==> src/rtl/sccb_master.sv <==
// sccb_master: SCCB/I2C master for camera-sensor register programming.
// Write = START, {dev,0}, sub-address byte(s), data, STOP.
// Read  = START, {dev,0}, sub-address byte(s), STOP, START, {dev,1}, 8 RX bits, NA, STOP.
// Every bus phase is built from quarter periods of CLK_DIV clocks.
module sccb_master #(
  parameter int CLK_DIV    = 125,
  parameter int ADDR_BYTES = 1,
  parameter int CHECK_ACK  = 0,
  parameter int IDLE_GAP   = 4
) (
  input  logic                    clk,
  input  logic                    reset,
  input  logic                    start,
  input  logic                    rw,
  input  logic [6:0]              dev_addr,
  input  logic [8*ADDR_BYTES-1:0] reg_addr,
  input  logic [7:0]              wdata,
  output logic                    busy,
  output logic                    done,
  output logic                    nack,
  output logic [7:0]              rdata,
  output logic                    scl,
  output logic                    sda_oe,
  input  logic                    sda_in
);
  localparam int QCW = (CLK_DIV > 1) ? $clog2(CLK_DIV) : 1;
  localparam int NB  = ADDR_BYTES + 2;
  localparam int BW  = $clog2(NB);

  typedef enum logic [2:0] {
    IDLE, START, TX_BIT, TX_ACK, RX_BIT, RX_NA, STOP, GAP
  } state_t;

  state_t                  state;
  logic [QCW-1:0]          qcnt;
  logic [7:0]              q;        // quarter index inside the current phase
  logic [2:0]              bcnt;
  logic [BW-1:0]           bidx;     // index of the byte being transmitted
  logic [7:0]              sh;       // TX shift-out / RX shift-in
  logic                    phase2;   // second (read) phase of a read
  logic                    rw_l;
  logic [6:0]              dev_l;
  logic [8*ADDR_BYTES-1:0] reg_l;
  logic [7:0]              wdata_l;

  logic                    tick, sample, ack_bad;
  logic [NB-1:0][7:0]      seq;
  logic [BW-1:0]           last_idx;
  logic [7:0]              nxt_byte;

  assign tick    = (qcnt == QCW'(CLK_DIV - 1));
  // SDA is sampled on the first clock of the fourth quarter of a bit cell.
  assign sample  = (qcnt == '0) && (q == 8'd3);
  assign ack_bad = (CHECK_ACK != 0) && (nack || (sample && sda_in));

  // Byte list for the current phase: device byte, sub-address MSB first, data.
  always_comb begin
    seq = '0;
    seq[0] = {dev_l, phase2};
    for (int i = 0; i < ADDR_BYTES; i++)
      seq[i+1] = reg_l[8*(ADDR_BYTES-1-i) +: 8];
    seq[NB-1] = wdata_l;
    last_idx = phase2 ? '0 : (rw_l ? BW'(ADDR_BYTES) : BW'(ADDR_BYTES + 1));
    nxt_byte = seq[BW'(bidx + 1'b1)];
  end

  // Bus sequencer: all pin and status outputs are registered at quarter boundaries.
  always_ff @(posedge clk) begin
    if (reset) begin
      state   <= IDLE;
      qcnt    <= '0;
      q       <= '0;
      bcnt    <= '0;
      bidx    <= '0;
      sh      <= '0;
      phase2  <= 1'b0;
      rw_l    <= 1'b0;
      dev_l   <= '0;
      reg_l   <= '0;
      wdata_l <= '0;
      scl     <= 1'b1;
      sda_oe  <= 1'b0;
      busy    <= 1'b0;
      done    <= 1'b0;
      nack    <= 1'b0;
      rdata   <= '0;
    end else begin
      done <= 1'b0;
      if (busy) qcnt <= tick ? '0 : qcnt + 1'b1;
      case (state)
        IDLE: if (start) begin
          dev_l   <= dev_addr;
          rw_l    <= rw;
          reg_l   <= reg_addr;
          wdata_l <= wdata;
          busy    <= 1'b1;
          nack    <= 1'b0;
          phase2  <= 1'b0;
          qcnt    <= '0;
          q       <= '0;
          scl     <= 1'b1;
          sda_oe  <= 1'b0;
          state   <= START;
        end
        START: if (tick) begin
          if (q == 8'd0) begin
            q      <= 8'd1;
            sda_oe <= 1'b1;
          end else begin
            q     <= '0;
            scl   <= 1'b0;
            bcnt  <= '0;
            bidx  <= '0;
            sh    <= seq[0];
            state <= TX_BIT;
          end
        end
        TX_BIT, TX_ACK, RX_BIT, RX_NA: begin
          if (sample && state == RX_BIT) sh <= {sh[6:0], sda_in};
          if (sample && state == TX_ACK && CHECK_ACK != 0 && sda_in) nack <= 1'b1;
          if (tick) begin
            case (q)
              8'd0: begin
                q      <= 8'd1;
                sda_oe <= (state == TX_BIT) ? ~sh[7] : 1'b0;
              end
              8'd1: begin
                q   <= 8'd2;
                scl <= 1'b1;
              end
              8'd2: q <= 8'd3;
              default: begin
                q   <= '0;
                scl <= 1'b0;
                case (state)
                  TX_BIT: begin
                    sh   <= {sh[6:0], 1'b0};
                    bcnt <= bcnt + 1'b1;
                    if (bcnt == 3'd7) state <= TX_ACK;
                  end
                  TX_ACK: begin
                    if (ack_bad) begin
                      sda_oe <= 1'b1;
                      state  <= STOP;
                    end else if (bidx != last_idx) begin
                      bidx  <= bidx + 1'b1;
                      sh    <= nxt_byte;
                      bcnt  <= '0;
                      state <= TX_BIT;
                    end else if (phase2) begin
                      bcnt  <= '0;
                      state <= RX_BIT;
                    end else begin
                      sda_oe <= 1'b1;
                      state  <= STOP;
                    end
                  end
                  RX_BIT: begin
                    bcnt <= bcnt + 1'b1;
                    if (bcnt == 3'd7) state <= RX_NA;
                  end
                  default: begin
                    sda_oe <= 1'b1;
                    state  <= STOP;
                  end
                endcase
              end
            endcase
          end
        end
        STOP: if (tick) begin
          if (q == 8'd0) begin
            q   <= 8'd1;
            scl <= 1'b1;
          end else if (q == 8'd1) begin
            q      <= 8'd2;
            sda_oe <= 1'b0;
          end else begin
            q <= '0;
            // The STOP between the two read phases flows straight into a new START.
            if (rw_l && !phase2 && !nack) begin
              phase2 <= 1'b1;
              state  <= START;
            end else begin
              done  <= 1'b1;
              state <= GAP;
              if (rw_l && !nack) rdata <= sh;
            end
          end
        end
        GAP: if (tick) begin
          if (q == 8'(IDLE_GAP - 1)) begin
            q     <= '0;
            busy  <= 1'b0;
            state <= IDLE;
          end else begin
            q <= q + 1'b1;
          end
        end
        default: state <= IDLE;
      endcase
    end
  end
endmodule

==> config.mk <==
export PLATFORM = asap7
export DESIGN_NAME = sccb_master
export DESIGN_NICKNAME = d
export VERILOG_FILES = /design/src/rtl/sccb_master.sv
export SDC_FILE = /design/constraint.sdc
export NUM_CORES = 1
export LEC_CHECK = 0
export ABC_AREA = 1
export BUFFER_PORTS_ARGS = -buffer_cell BUFx2_ASAP7_75t_R
export CAP_MARGIN = 20
export CORE_UTILIZATION = 45
export CORNER = BC
export DETAILED_ROUTE_END_ITERATION = 16
export PLACE_DENSITY_LB_ADDON = 0.25
export SETUP_SLACK_MARGIN = 15.0
export SLEW_MARGIN = 5
export SYNTH_ARGS = -nofsm -noshare
export SYNTH_HDL_FRONTEND = slang
export SYNTH_SLANG_ARGS = --single-unit
==> constraint.sdc <==
# times in ps, capacitances in fF
create_clock -name clk -period 200 [get_ports clk]
set_clock_uncertainty 10 [all_clocks]
set_input_delay 20 -clock clk [delete_from_list [all_inputs] [get_ports clk]]
set_output_delay 20 -clock clk [all_outputs]
set_load 0.5 [all_outputs]
# After elaboration in Yosys (flattened, before gate mapping)
# Index checks and enable logic that the tools add are counted.
# classes
eq_ne,38
n_mux,87
bitwise,6
n_lt_le_gt_ge,1
reduce_logical,28
addsub,4
# ops
op,n
$mux W8,13
$mux W3,20
$pmux W8 S5,1
$ne A2 B2 Y1 const B,18
$pmux W8 S2,2
$mux W7,4
$reduce_and A12 Y1,2
$mux W1,22
$mux W2,11
$bmux W8 S2,1
$eq A8 B2 Y1 const B,2
$eq A3 B3 Y1 const B,5
$pmux W3 S5,1
$reduce_and A7 Y1,2
$ne A3 B3 Y1 const B,4
$ne A4 B4 Y1 const B,3
$pmux W3 S2,2
$reduce_and A6 Y1,2
$pmux W1 S2,5
$pmux W3 S3,1
$add A8 B1 Y8 const B,1
$eq A8 B1 Y1 const B,1
$logic_not A8 Y1,1
$pmux W1 S4,2
other kinds (26),38
# totals
output_inout_bits,13
register_bits,68
word_cells,180
inputBits,28

# Depth between registers and ports, before layout
# Gate-level depths: netlist of the first run.
# depth
word_depth,9
ltp_mapped,12
depth_no_buf,11

# Worst setup path before layout of the first run
# Ideal clock, no wire load.
# synth_path
path_kind,reg-to-reg
start,register qcnt[2]
end,register q[4]
t_required_ps,174.8
period_less_slack_ps,222.5
path_slack_ps,-22.5
setup_ps,15.2
arrival_time_ps,197.2
stages_incl_launch_ff,10
n_path_buf,0
cell_sequence,DFFHQNx1 -> NOR2x2 -> NAND2x2 -> NOR2x2 -> NAND2x2 -> AND2x4 -> INVx3 -> AO21x1 -> AO21x1 -> NOR2x1
# synth_via
elab_chain_cells,3
word_cells_on_any_way,6
cone_classes,eq/ne: 5; reduce/logical: 1
# synth_rtl
item,line_no,rtl
from (decl),35,logic [QCW-1:0] qcnt;
from (signal assigned),89,if (busy) qcnt <= tick ? '0 : qcnt + 1'b1;
$eq A7 B7 Y1 (*),51,assign tick = (qcnt == QCW'(CLK_DIV - 1));
$ne A2 B2 Y1 (no line),n/a,
$reduce_and A5 Y1 (no line) (*),n/a,
to (signal assigned),197,q <= q + 1'b1;
to (decl),36,logic [7:0] q;
# Mark *: on every way between the ends. The rest lies on a longest branch, timed or not.
# A chain may end at the register's enable or synchronous reset.

# Final worst setup path of the first run
# layout_path
start,register state[1]
end,register q[4]
# layout_via
elab_chain_cells,4
word_cells_on_any_way,16
cone_classes,eq/ne: 12; mux: 1; reduce/logical: 3
# layout_rtl
item,line_no,rtl
from (decl),34,state_t state;
from (signal assigned),70,state <= IDLE;
from (signal assigned),103,state <= START;
from (signal assigned),115,state <= TX_BIT;
$eq A3 B3 Y1 or $eq A3 B2 Y1 (tied branches),90,case (state)
$reduce_or A4 Y1,90,
$ne A2 B2 Y1 (no line),n/a,
$reduce_and A5 Y1 (no line),n/a,
# Several ways; a longest one is shown, not always the timed one.

==> results.md, run 1 <==
- Fin util: 0.635
- Cell type with the largest total area after synthesis: DFFHQNx1
- Via density: 6.11
- Synth Area per Inst: 0.120 µm²
- Clock root buffer: BUFx4
- First-pass GRT wire length: 2360 µm
- Synth Register Bits: 68
- DR WL/cell: 1.62 µm
- I/O pins: ~40
- Cell area after synthesis: between 60 and 70 µm²
- TritonCTS buffer count: 9
- Placed Area: 81.9 µm²
- Most frequent cell after synthesis: NAND2x1
- Row count: 45
- Starting density of the core: 0.458
- Post-synth top area share: 0.289
- VDD IR max: 8760 µV
- Status: complete, but fails checks
- CTS tree: done
- Synth top cells by count: 86 x NAND2x1, 73 x INVx1, 68 x DFFHQNx1, 51 x OAI21x1, 45 x AOI21x1
- Yosys warning count: 1
- Remaining antenna violation count: 0
- DRT Pass-1 Iters: 3
- Share of layout cells above drive strength 1: 0.507
- CP Class: reg2reg
- Die W: 14.3 µm
- Worst Hold Class: in2reg
- Vias: between 5000 and 6000
- Async set-or-reset flop fraction in the synthesized netlist: 0
- Crit. End Element: register
- Synth top area cells: DFFHQNx1 29%, NAND2x1 11%, OAI21x1 8.7%, AOI21x1 7.7%, OA21x2 5.7%
- P per Cell Area: roughly 35000 nW/µm²
- M3 WL: 732 µm
- Number of diodes: 0
- DRT M2 WL: slightly below 600 µm
- Main synth FF type: DFFHQNx1
- CP max FO: 6
- Hold Vio Cnt, Final: 0
- Failing checks: setup timing
- Routed wire length: approximately 1500 µm
- Max cap viols: 0
- Largest net degree at the start of global routing: 30
- Worst hold slack: 4.36 ps
- Startpoint Class: register
- Static leakage: 69.6 nW
- Slew HR: 0.718
- Worst EP arrival: 243 ps
- WP data required: 230 ps
- Worst hold stages: 4
- Tot GR Track Use: 0.0877
- Fmax: 4680 MHz
- Setup WS pre-CTS: -13.6 ps
- CTS clock-pin slew for the worst setup and hold paths: 19 ps
- Htree depth: 3
- HPWL after detailed placement: approximately 1100 µm
- M4 WL post-DR: 85 µm
- Final period util: 1.07
- Die ar.: about 200 µm²
- Initial DRC Count: 60
- Worst-Skew Late Latency: about 48 ps
- Worst R2R Path Depth: 10
- Final non-filler cell area: about 95 µm²
- Crit path time final: 214 ps
- Final Max Slew Viols: 0
- Setup Viol. Count Final: 41
- Total grt overflow: 0
- Buffers on Ports: 39
- GPL Wtd Cong: 0.550
- Cells after synthesis: 572
- Die Height: 14.3 µm
- CTS sink count: 68
- Slew @ Worst Pin: between 90 and 100 ps
- Layout Nets: between 800 and 900
- Sequential fraction of the synthesis area: 0.289
- Synth cell types: 38
- Synth-to-layout area growth: 38.6%
- Clk buf depth: 2
- Syn Nets: 600
- Setup ws final: -13.6 ps
- RSZ-0062 raised after global routing: true
- DRC: 0
- Number of global-route vias before repair: 5208
- Core box area: 150 µm²
- Fill cells: between 700 and 800
==> critical path: stages (launching register included) <==
cell,delay (ps)
DFFHQNx1,39
BUFx6f,18
NAND2x2,18
NOR2x2,17
AND2x4,20
INVx4,9
AND2x4,18
INVx4,8
AND3x4,19
AO21x1,17
NOR2x1,7
==> worst paths after layout <==
check	start	to	slack, ps
setup reg to reg	state[1]$_SDFFE_PP0P_	q[4]$_SDFFE_PP0P_	-14
setup / recovery	state[1]$_SDFFE_PP0P_	q[4]$_SDFFE_PP0P_	-14
hold reg to reg	reg_l[4]$_SDFFE_PP0P_	reg_l[4]$_SDFFE_PP0P_	30
hold / removal	wdata[2]	wdata_l[2]$_SDFFE_PP0P_	4
==> layout by cell type, fill, tap and decap left out, types with 13 or more instances in the layout <==
master and instances:
BUFx2 107, BUFx3 90, NAND2x1 68, INVx1 66, DFFHQNx1 64, OAI21x1 51, AOI21x1 45, OA21x2 38
NOR2x1 34, BUFx6f 32, NAND2x2 27, AO21x1 23, NOR2x2 15, AND3x1 14, AND2x2 13, NAND3x1 13
==> what timing repair did <==
action / CTS / global route
hold buffers: 67 / 0
setup buffers: 13 / 18
cloned: 2 / 3
hold endpoints to repair: 31 / 0
pin swaps: 34 / 33
resized for setup: 35 / 26
setup endpoints to repair: 56 / 68
==> cell type report <==
type	instances	area (µm²)	share of cell area
clock buffer	11	1.22	0.0129
inverter	85	4.17	0.0439
tap	90	2.62	0.0276
sequential	68	19.9	0.209
timing repair buffer	236	21.8	0.229
multi-input combinational	397	44.8	0.472
clock inverter	5	0.423	0.00445
tie	1	0.0437	0.000460
==> kinds of logic after synthesis <==
kind of cell | Yosys count | synth area share
AOI/OAI and AO/OA | 172 | 0.279
and+or+nand+nor | 213 | 0.319
buffers and inverters | 107 | 0.0868
DFF | 68 | 0.289
xor gates and xnor gates | 11 | 0.0257
other | 1 | 0.000638
==> flip-flops by register name, summed over array words and instances, names as in the netlist, 2 cells and up <==
signal   flops
q            8
qcnt         7
rdata        8
sh           8
reg_l        8
state        3
dev_l        7
bidx         2
wdata_l      8
bcnt         3
==> layer usage <==
metal | share of wire | vias to the layer above | GRT usage
M1 | - | 2292 | -
M2 | 0.41 | 2942 | 0.201
M3 | 0.50 | 196 | 0.176
M4 | 0.059 | 28 | 0.0192
M5 | 0.025 | 0 | 0.0290
M6 | 0 | 0 | 0
M7 | 0 | - | 0
==> power by group <==
group	total [mW]	switching [mW]	internal [mW]
clock	0.371	0.208	0.163
sequential	0.816	0.106	0.710
combinational	2.13	1.09	1.04
==> per-stage QoR <==
step / total power [mW] / TNS, ps / std cells
2_1_floorplan: 2.18 / -398 / 572
3_3_place_gp: 2.61 / -219 / 774
3_5_place_dp: 2.62 / -261 / 774
4_1_cts: 3.16 / -195 / 872
5_1_grt: 3.42 / -571 / 893
6_report: 3.32 / -318 / 893
Note: power is estimated with default switching activity, not from simulation.
==> run 2: changes to the inputs <==
--- a/config.mk
+++ b/config.mk
@@ -10,9 +10,10 @@
 export CAP_MARGIN = 20
 export CORE_UTILIZATION = 45
 export CORNER = BC
+export CTS_BUF_LIST = BUFx4_ASAP7_75t_R
 export DETAILED_ROUTE_END_ITERATION = 16
 export PLACE_DENSITY_LB_ADDON = 0.25
-export SETUP_SLACK_MARGIN = 15.0
+export SETUP_SLACK_MARGIN = 20.0
 export SLEW_MARGIN = 5
 export SYNTH_ARGS = -nofsm -noshare
 export SYNTH_HDL_FRONTEND = slang
==> run 2 against run 1 <==
  * The run still ends with setup timing unresolved
  * Register-to-register slack gained 2 ps
  * Sequential share of layout area is 0.12 points lower
  * Worst hold slack improved by 1.5 ps
  * Power decreased by 0.78%
  * Non-clock buffer count up 9
  * Clock power shrank 17%
  * Flip-flop and latch count unchanged
  * Sequential power shrank 1%
  * Critical endpoint is now scl$_SDFFE_PP1P_
==> results.md, run 2 (synthesis gave the netlist of run 1 again) <==
- DR WL/cell: 1.64 µm (+0.84%)
- Worst EP arrival: 236 ps (-8 ps)
- Sw Pwr: 1.38 mW (-2.0%)
- Total internal power: 1.91 mW (about the same)
- Row count: 45 (unchanged)
- Commonest cells after routing, fill and taps aside: 107 x BUFx2, 92 x BUFx3, 74 x NAND2x1, 65 x DFFHQNx1, 64 x INVx1
- DRC: 0 (unchanged)
- Die ar.: 206 µm² (unchanged)
- Starting density of the core: 0.458 (unchanged)
- R2R Setup Slk: -12 ps (+2 ps)
- Die Height: 14.3 µm (unchanged)
- Fmax: 4720 MHz (+0.90%)
- RSZ-0062 raised after global routing: true
- Setup Viol. Count Final: 38 (-7.3%)
- Worst R2R End: scl$_SDFFE_PP1P_
- CP Class: reg2reg
- Failing checks: setup timing
- Remaining antenna violation count: 0 (unchanged)
- Via density: 6.04 (-1.2%)
- Slew HR: 0.710 (-0.00767)
- CTS clock-pin slew for the worst setup and hold paths: 16 ps (-3 ps)
- Vias: 5428 (-0.55%)
- CTS tree: done
- Placed Area: 82.0 µm² (about the same)
- Setup ws final: -11.7 ps (+1.90 ps)
- Max cap viols: 0 (unchanged)
- Status: complete, but fails checks
- Buffers on Ports: 39 (unchanged)
- Clock root buffer: BUFx4
- Total grt overflow: 0 (unchanged)
- WP data required: 224 ps (-6 ps)
- Largest net degree at the start of global routing: 30 (unchanged)
- Initial DRC Count: 30 (-50%)
- Static leakage: 70.8 nW (+1.8%)
- Hold path startpoint: reset
- CTS sink count: 68 (unchanged)
- Post-route setup TNS: -174 ps (+144 ps)
- Sw frac: 0.419 (-0.00506)
- GPL Wtd Cong: 0.551 (+0.15%)
- Worst R2R Path Depth: 11 (+1)
- Share of layout cells above drive strength 1: 0.506 (-0.00129)
- CP max FO: 4 (-2)
- Final non-filler cell area: 95.5 µm² (+0.51%)
- Layout Nets: 835 (+1.1%)
- Tot GR Track Use: 0.0904 (+0.00266)
- Clk buf depth: 2 (unchanged)
- VDD IR max: 8350 µV (-4.6%)
- Startpoint Class: register
- Core box area: 150 µm² (unchanged)
- Number of global-route vias before repair: 5346 (+2.6%)
- Routed wire length: 1470 µm (+1.5%)
- Fin util: 0.638 (+0.00322)
- Part of the power in registers: 0.246 (about the same)
- Number of diodes: 0 (unchanged)
- Synth-to-layout area growth: 39.3%
- Worst r2r src: qcnt[2]$_SDFF_PP0_
- P per Cell Area: 34400 nW/µm² (-1.3%)
- Crit. End Element: register
- TritonCTS buffer count: 9 (unchanged)
- Clock power frac: 0.093 (-0.019)
- Hold path endpoint: phase2$_SDFFE_PP0P_
- Worst Hold Class: in2reg
- Slew @ Worst Pin: 92.7 ps (+2.45 ps)
- Final period util: 1.06 (-0.00949)
- Worst hold stages: 4 (unchanged)
- Die W: 14.3 µm (unchanged)
- Final Max Slew Viols: 0 (unchanged)
- First-pass GRT wire length: 2440 µm (+3.5%)
- Hold Vio Cnt, Final: 0 (unchanged)
- Crit path time final: 212 ps (-1.90 ps)
- I/O pins: 41 (unchanged)
- Htree depth: 3 (unchanged)
- DRT Pass-1 Iters: 4 (+1)
- Commonest non-fill, non-tap cell in the layout: BUFx2
- HPWL after detailed placement: 1060 µm (+0.70%)
- Logic pwr share: 0.661 (+0.019)
- Worst-Skew Late Latency: 47 ps (about the same)
## run 2: cell types whose count changed in the layout (fill, tap and decap cells not counted), sizes merged
cell	delta
INV	-2
BUF	+8
## run 2: power by group through the flow
stage	Sequential, mW	Combinational (mW)	Clock (mW)
floorplan	0.817	1.37	0
global placement	0.829	1.77	0
detailed placement	0.830	1.79	0
CTS	0.809	1.99	0.310
global route	0.816	2.26	0.328
finish	0.808	2.17	0.307
## run 2: routing by layer
metal | vias to the layer above | track usage | wire length (µm)
M1 | 2308 | - | -
M2 | 2888 | 0.209 | 596
M3 | 203 | 0.181 | 743
M4 | 29 | 0.0188 | 99
M5 | 0 | 0.0284 | 33
M6 | 0 | 0 | 0
M7 | - | 0 | 0
## run 2: critical path, stage by stage, from the launching register on
cell and delay (ps):
DFFHQNx2 46, NOR2x2 13, NAND2x2 14, BUFx6f 15, NOR2x2 12, BUFx3 17
NAND2x1 8, INVx1 10, OAI21x1 15, BUFx3 16, OAI21x1 8, NAND3x1 14
## run 2: final cells by class
| type | count | area, µm² |
|---|---|---|
| multi-input combinational | 397 | 44.5 |
| inverter | 85 | 4.21 |
| timing repair buffer | 245 | 23.0 |
| sequential | 68 | 19.9 |
| tie | 1 | 0.0437 |
| tap | 90 | 2.62 |
| fill | 733 | 54.1 |
| clock buffer | 10 | 1.02 |
| clock inverter | 3 | 0.204 |
## run 2: repair_timing
| item | in CTS | in global routing |
|---|---|---|
| gates cloned | 4 | 3 |
| setup endpoints to repair | 63 | 66 |
| hold buffers | 67 | 0 |
| pin swaps | 19 | 23 |
| gates resized for setup | 33 | 26 |
| setup buffers | 23 | 13 |
| endpoints found under the hold margin | 31 | 0 |
## run 2: worst max-delay path by stage
stage | cells after the start | endpoint | start
global route | 11 | scl$_SDFFE_PP1P_ | qcnt[5]$_SDFF_PP0_
detailed placement | 11 | state[2]$_SDFFE_PP0P_ | qcnt[2]$_SDFF_PP0_
global placement | 9 | bidx[0]$_SDFFE_PP0P_ | qcnt[2]$_SDFF_PP0_
CTS | 12 | state[0]$_SDFFE_PP0P_ | state[1]$_SDFFE_PP0P_
floorplan | 9 | q[4]$_SDFFE_PP0P_ | qcnt[2]$_SDFF_PP0_
finish | 11 | scl$_SDFFE_PP1P_ | qcnt[2]$_SDFF_PP0_
## run 2: stage by stage
stage | hold slack (ps) | instances | setup WS [ps] | power (mW)
after global placement | 26.3 | 776 | -10.4 | 2.60
after global routing | 3.60 | 899 | -16.4 | 3.40
after floorplan | 12.9 | 572 | -19.0 | 2.19
final | 5.83 | 899 | -11.7 | 3.29
after detailed placement | 26.8 | 776 | -14.7 | 2.62
after CTS | 1.46 | 883 | -9.17 | 3.11
==> run 3: changes to the inputs <==
--- a/config.mk
+++ b/config.mk
@@ -12,6 +12,7 @@
 export CORNER = BC
 export CTS_BUF_LIST = BUFx4_ASAP7_75t_R
 export DETAILED_ROUTE_END_ITERATION = 16
+export GPL_TIMING_DRIVEN = 0
 export PLACE_DENSITY_LB_ADDON = 0.25
 export SETUP_SLACK_MARGIN = 20.0
 export SLEW_MARGIN = 5
==> run 3 against run 2 <==
  * The flow still finishes with violations (setup timing)
  * Cell count shrank 4.7%
  * Count of clock-buffer cells in the layout shrank 1
  * Die area is the same
  * Sequential share of layout area grew 0.59 points
  * Via count shrank 1.3%
  * Register-to-register slack lost 3 ps
  * Critical path type unchanged
  * Largest cell class unchanged
  * Largest power group unchanged
==> results.md, run 3 (synthesis gave the netlist of run 1 again) <==
- Crit path time final: 214 ps (+2.70 ps)
- Number of global-route vias before repair: 5131 (-4.0%)
- Static leakage: 68.8 nW (-2.8%)
- Buffers on Ports: 38 (-2.6%)
- Worst-Skew Late Latency: 49 ps (about the same)
- Via density: 6.25 (+3.5%)
- Max cap viols: 0 (unchanged)
- First-pass GRT wire length: 2340 µm (-4.3%)
- Worst Hold Class: in2reg
- Non-Filler Instances: 857 (-4.7%)
- Startpoint Class: register
- Core box area: 150 µm² (unchanged)
- Vias: 5357 (-1.3%)
- Routed wire length: 1430 µm (-2.9%)
- Placed insts: 700 (-9.8%)
- Total grt overflow: 0 (unchanged)
- DRT Pass-1 Iters: 2 (-2)
- TritonCTS buffer count: 9 (unchanged)
- Final period util: 1.07 (+0.0135)
- DR WL/cell: 1.67 µm (+1.9%)
- Fmax: 4660 MHz (-1.3%)
- Remaining antenna violation count: 0 (unchanged)
- Setup Viol. Count Final: 58 (+53%)
- Tot GR Track Use: 0.0865 (-0.00383)
- Number of diodes: 0 (unchanged)
- CTS tree: done
- WP data required: 236 ps (+11 ps)
- CTS clock-pin slew for the worst setup and hold paths: 20 ps (+4 ps)
- CP max FO: 8 (+4)
- Slew @ Worst Pin: 65.1 ps (-27.6 ps)
- Layout Nets: 791 (-5.3%)
- Clock root buffer: BUFx4
- Slew HR: 0.797 (+0.0863)
- VDD IR max: 8790 µV (+5.2%)
- Initial DRC Count: 87 (+190%)
- CTS sink count: 68 (unchanged)
- Largest net degree at the start of global routing: 13 (-57%)
- Worst EP arrival: 250 ps (+14 ps)
- Synth-to-layout area growth: 35.9%
- Die ar.: 206 µm² (unchanged)
- Commonest non-fill, non-tap cell in the layout: BUFx2
- Crit. End Element: register
- Failing checks: setup timing
- Worst hold slack: 3.32 ps (-2.51 ps)
- Fill cells: 742 (+1.2%)
- Worst R2R Path Depth: 10 (-1)
- CP Class: reg2reg
- Total power: 3.15 mW (-4.2%)
- Row count: 45 (unchanged)
- I/O pins: 41 (unchanged)
- Hold Vio Cnt, Final: 0 (unchanged)
- Clk buf depth: 2 (unchanged)
- Status: complete, but fails checks
- Setup ws final: -14.4 ps (-2.70 ps)
- Starting density of the core: 0.458 (unchanged)
- P per Cell Area: 33800 nW/µm² (-1.8%)
- Worst hold stages: 4 (unchanged)
- Htree depth: 3 (unchanged)
- Final Max Slew Viols: 0 (unchanged)
- Die Height: 14.3 µm (unchanged)
- RSZ-0062 raised after global routing: true
- HPWL after detailed placement: 1020 µm (-4.0%)
- DRC: 0 (unchanged)
- Die W: 14.3 µm (unchanged)
- Commonest cells after routing, fill and taps aside: 112 x BUFx2, 64 x NAND2x1, 63 x INVx1, 61 x DFFHQNx1, 51 x OAI21x1
- Share of layout cells above drive strength 1: 0.506 (about the same)
- GPL Wtd Cong: 0.532 (-3.5%)
[run 3: cell types whose count changed in the layout (fill, tap and decap cells not counted), moves of 4 or more]
cell	change
BUFx12f	+4
NAND2x1	-10
BUFx3	-50
DFFHQNx1	-4
DFFHQNx2	+4
BUFx2	+5
NAND2x2	+10
NOR2x1	-4
[run 3: path summary, 6_finish.rpt]
path / end / startpoint / slack [ps]
setup / recovery: bcnt[2]$_SDFFE_PP0P_ / qcnt[3]$_SDFF_PP0_ / -14
hold reg to reg: wdata_l[5]$_SDFFE_PP0P_ / wdata_l[5]$_SDFFE_PP0P_ / 29
setup reg to reg: bcnt[2]$_SDFFE_PP0P_ / qcnt[3]$_SDFF_PP0_ / -14
hold / removal: wdata_l[3]$_SDFFE_PP0P_ / wdata[3] / 3
[run 3: power breakdown]
group	total [mW]	leakage [nW]	switching [mW]	internal (mW)
Combinational	2.01	56.4	1.06	0.946
Clock	0.332	1.04	0.207	0.125
Sequential	0.811	11.4	0.101	0.709
Total	3.15	68.8	1.37	1.78
[run 3: final cells by class]
type,count,area [µm²],share of cell area
tie,1,0.0437,0.000470
inverter,85,4.27,0.0459
clock buffer,9,0.919,0.00986
clock inverter,6,0.496,0.00532
sequential,68,19.9,0.214
multi-input combinational,396,45.2,0.485
tap,90,2.62,0.0282
buffer,22,3.12,0.0335
timing repair buffer,180,16.5,0.178
[run 3: worst max-delay path: stages, from the launching register on]
cell,delay (ps)
DFFHQNx2,49
NOR2x2,13
NAND2x2,10
NOR2x2,20
BUFx6f,19
NOR2x2,8
AO21x1,19
AOI21x1,26
INVx3,12
OAI21x1,12
AOI21x1,9
[run 3: stage by stage]
stage	worst slack [ps]	area [µm²]	TNS, ps	util
after floorplan	-19.0	69.3	-398	-
after detailed placement	-37.8	74.7	-904	0.499
after CTS	-15.5	90.1	-304	0.602
final	-14.4	93.1	-352	0.623
after global routing	-21.7	93.1	-708	0.623
after global placement	-36.4	74.7	-870	0.499
[run 3: per-layer routing]
| layer | wire length, µm | GRT usage |
|---|---|---|
| M7 | 0 | 0 |
| M6 | 0 | 0 |
| M5 | 42 | 0.0301 |
| M4 | 87 | 0.0183 |
| M3 | 721 | 0.177 |
| M2 | 579 | 0.194 |
[run 3: timing repair]
item | in CTS | in global routing
hold buffers | 66 | 0
setup buffers | 51 | 21
endpoints found under the hold margin | 30 | 0
pin swaps | 56 | 50
setup endpoints to repair | 66 | 66
gates cloned | 4 | 0
gates resized for setup | 85 | 20
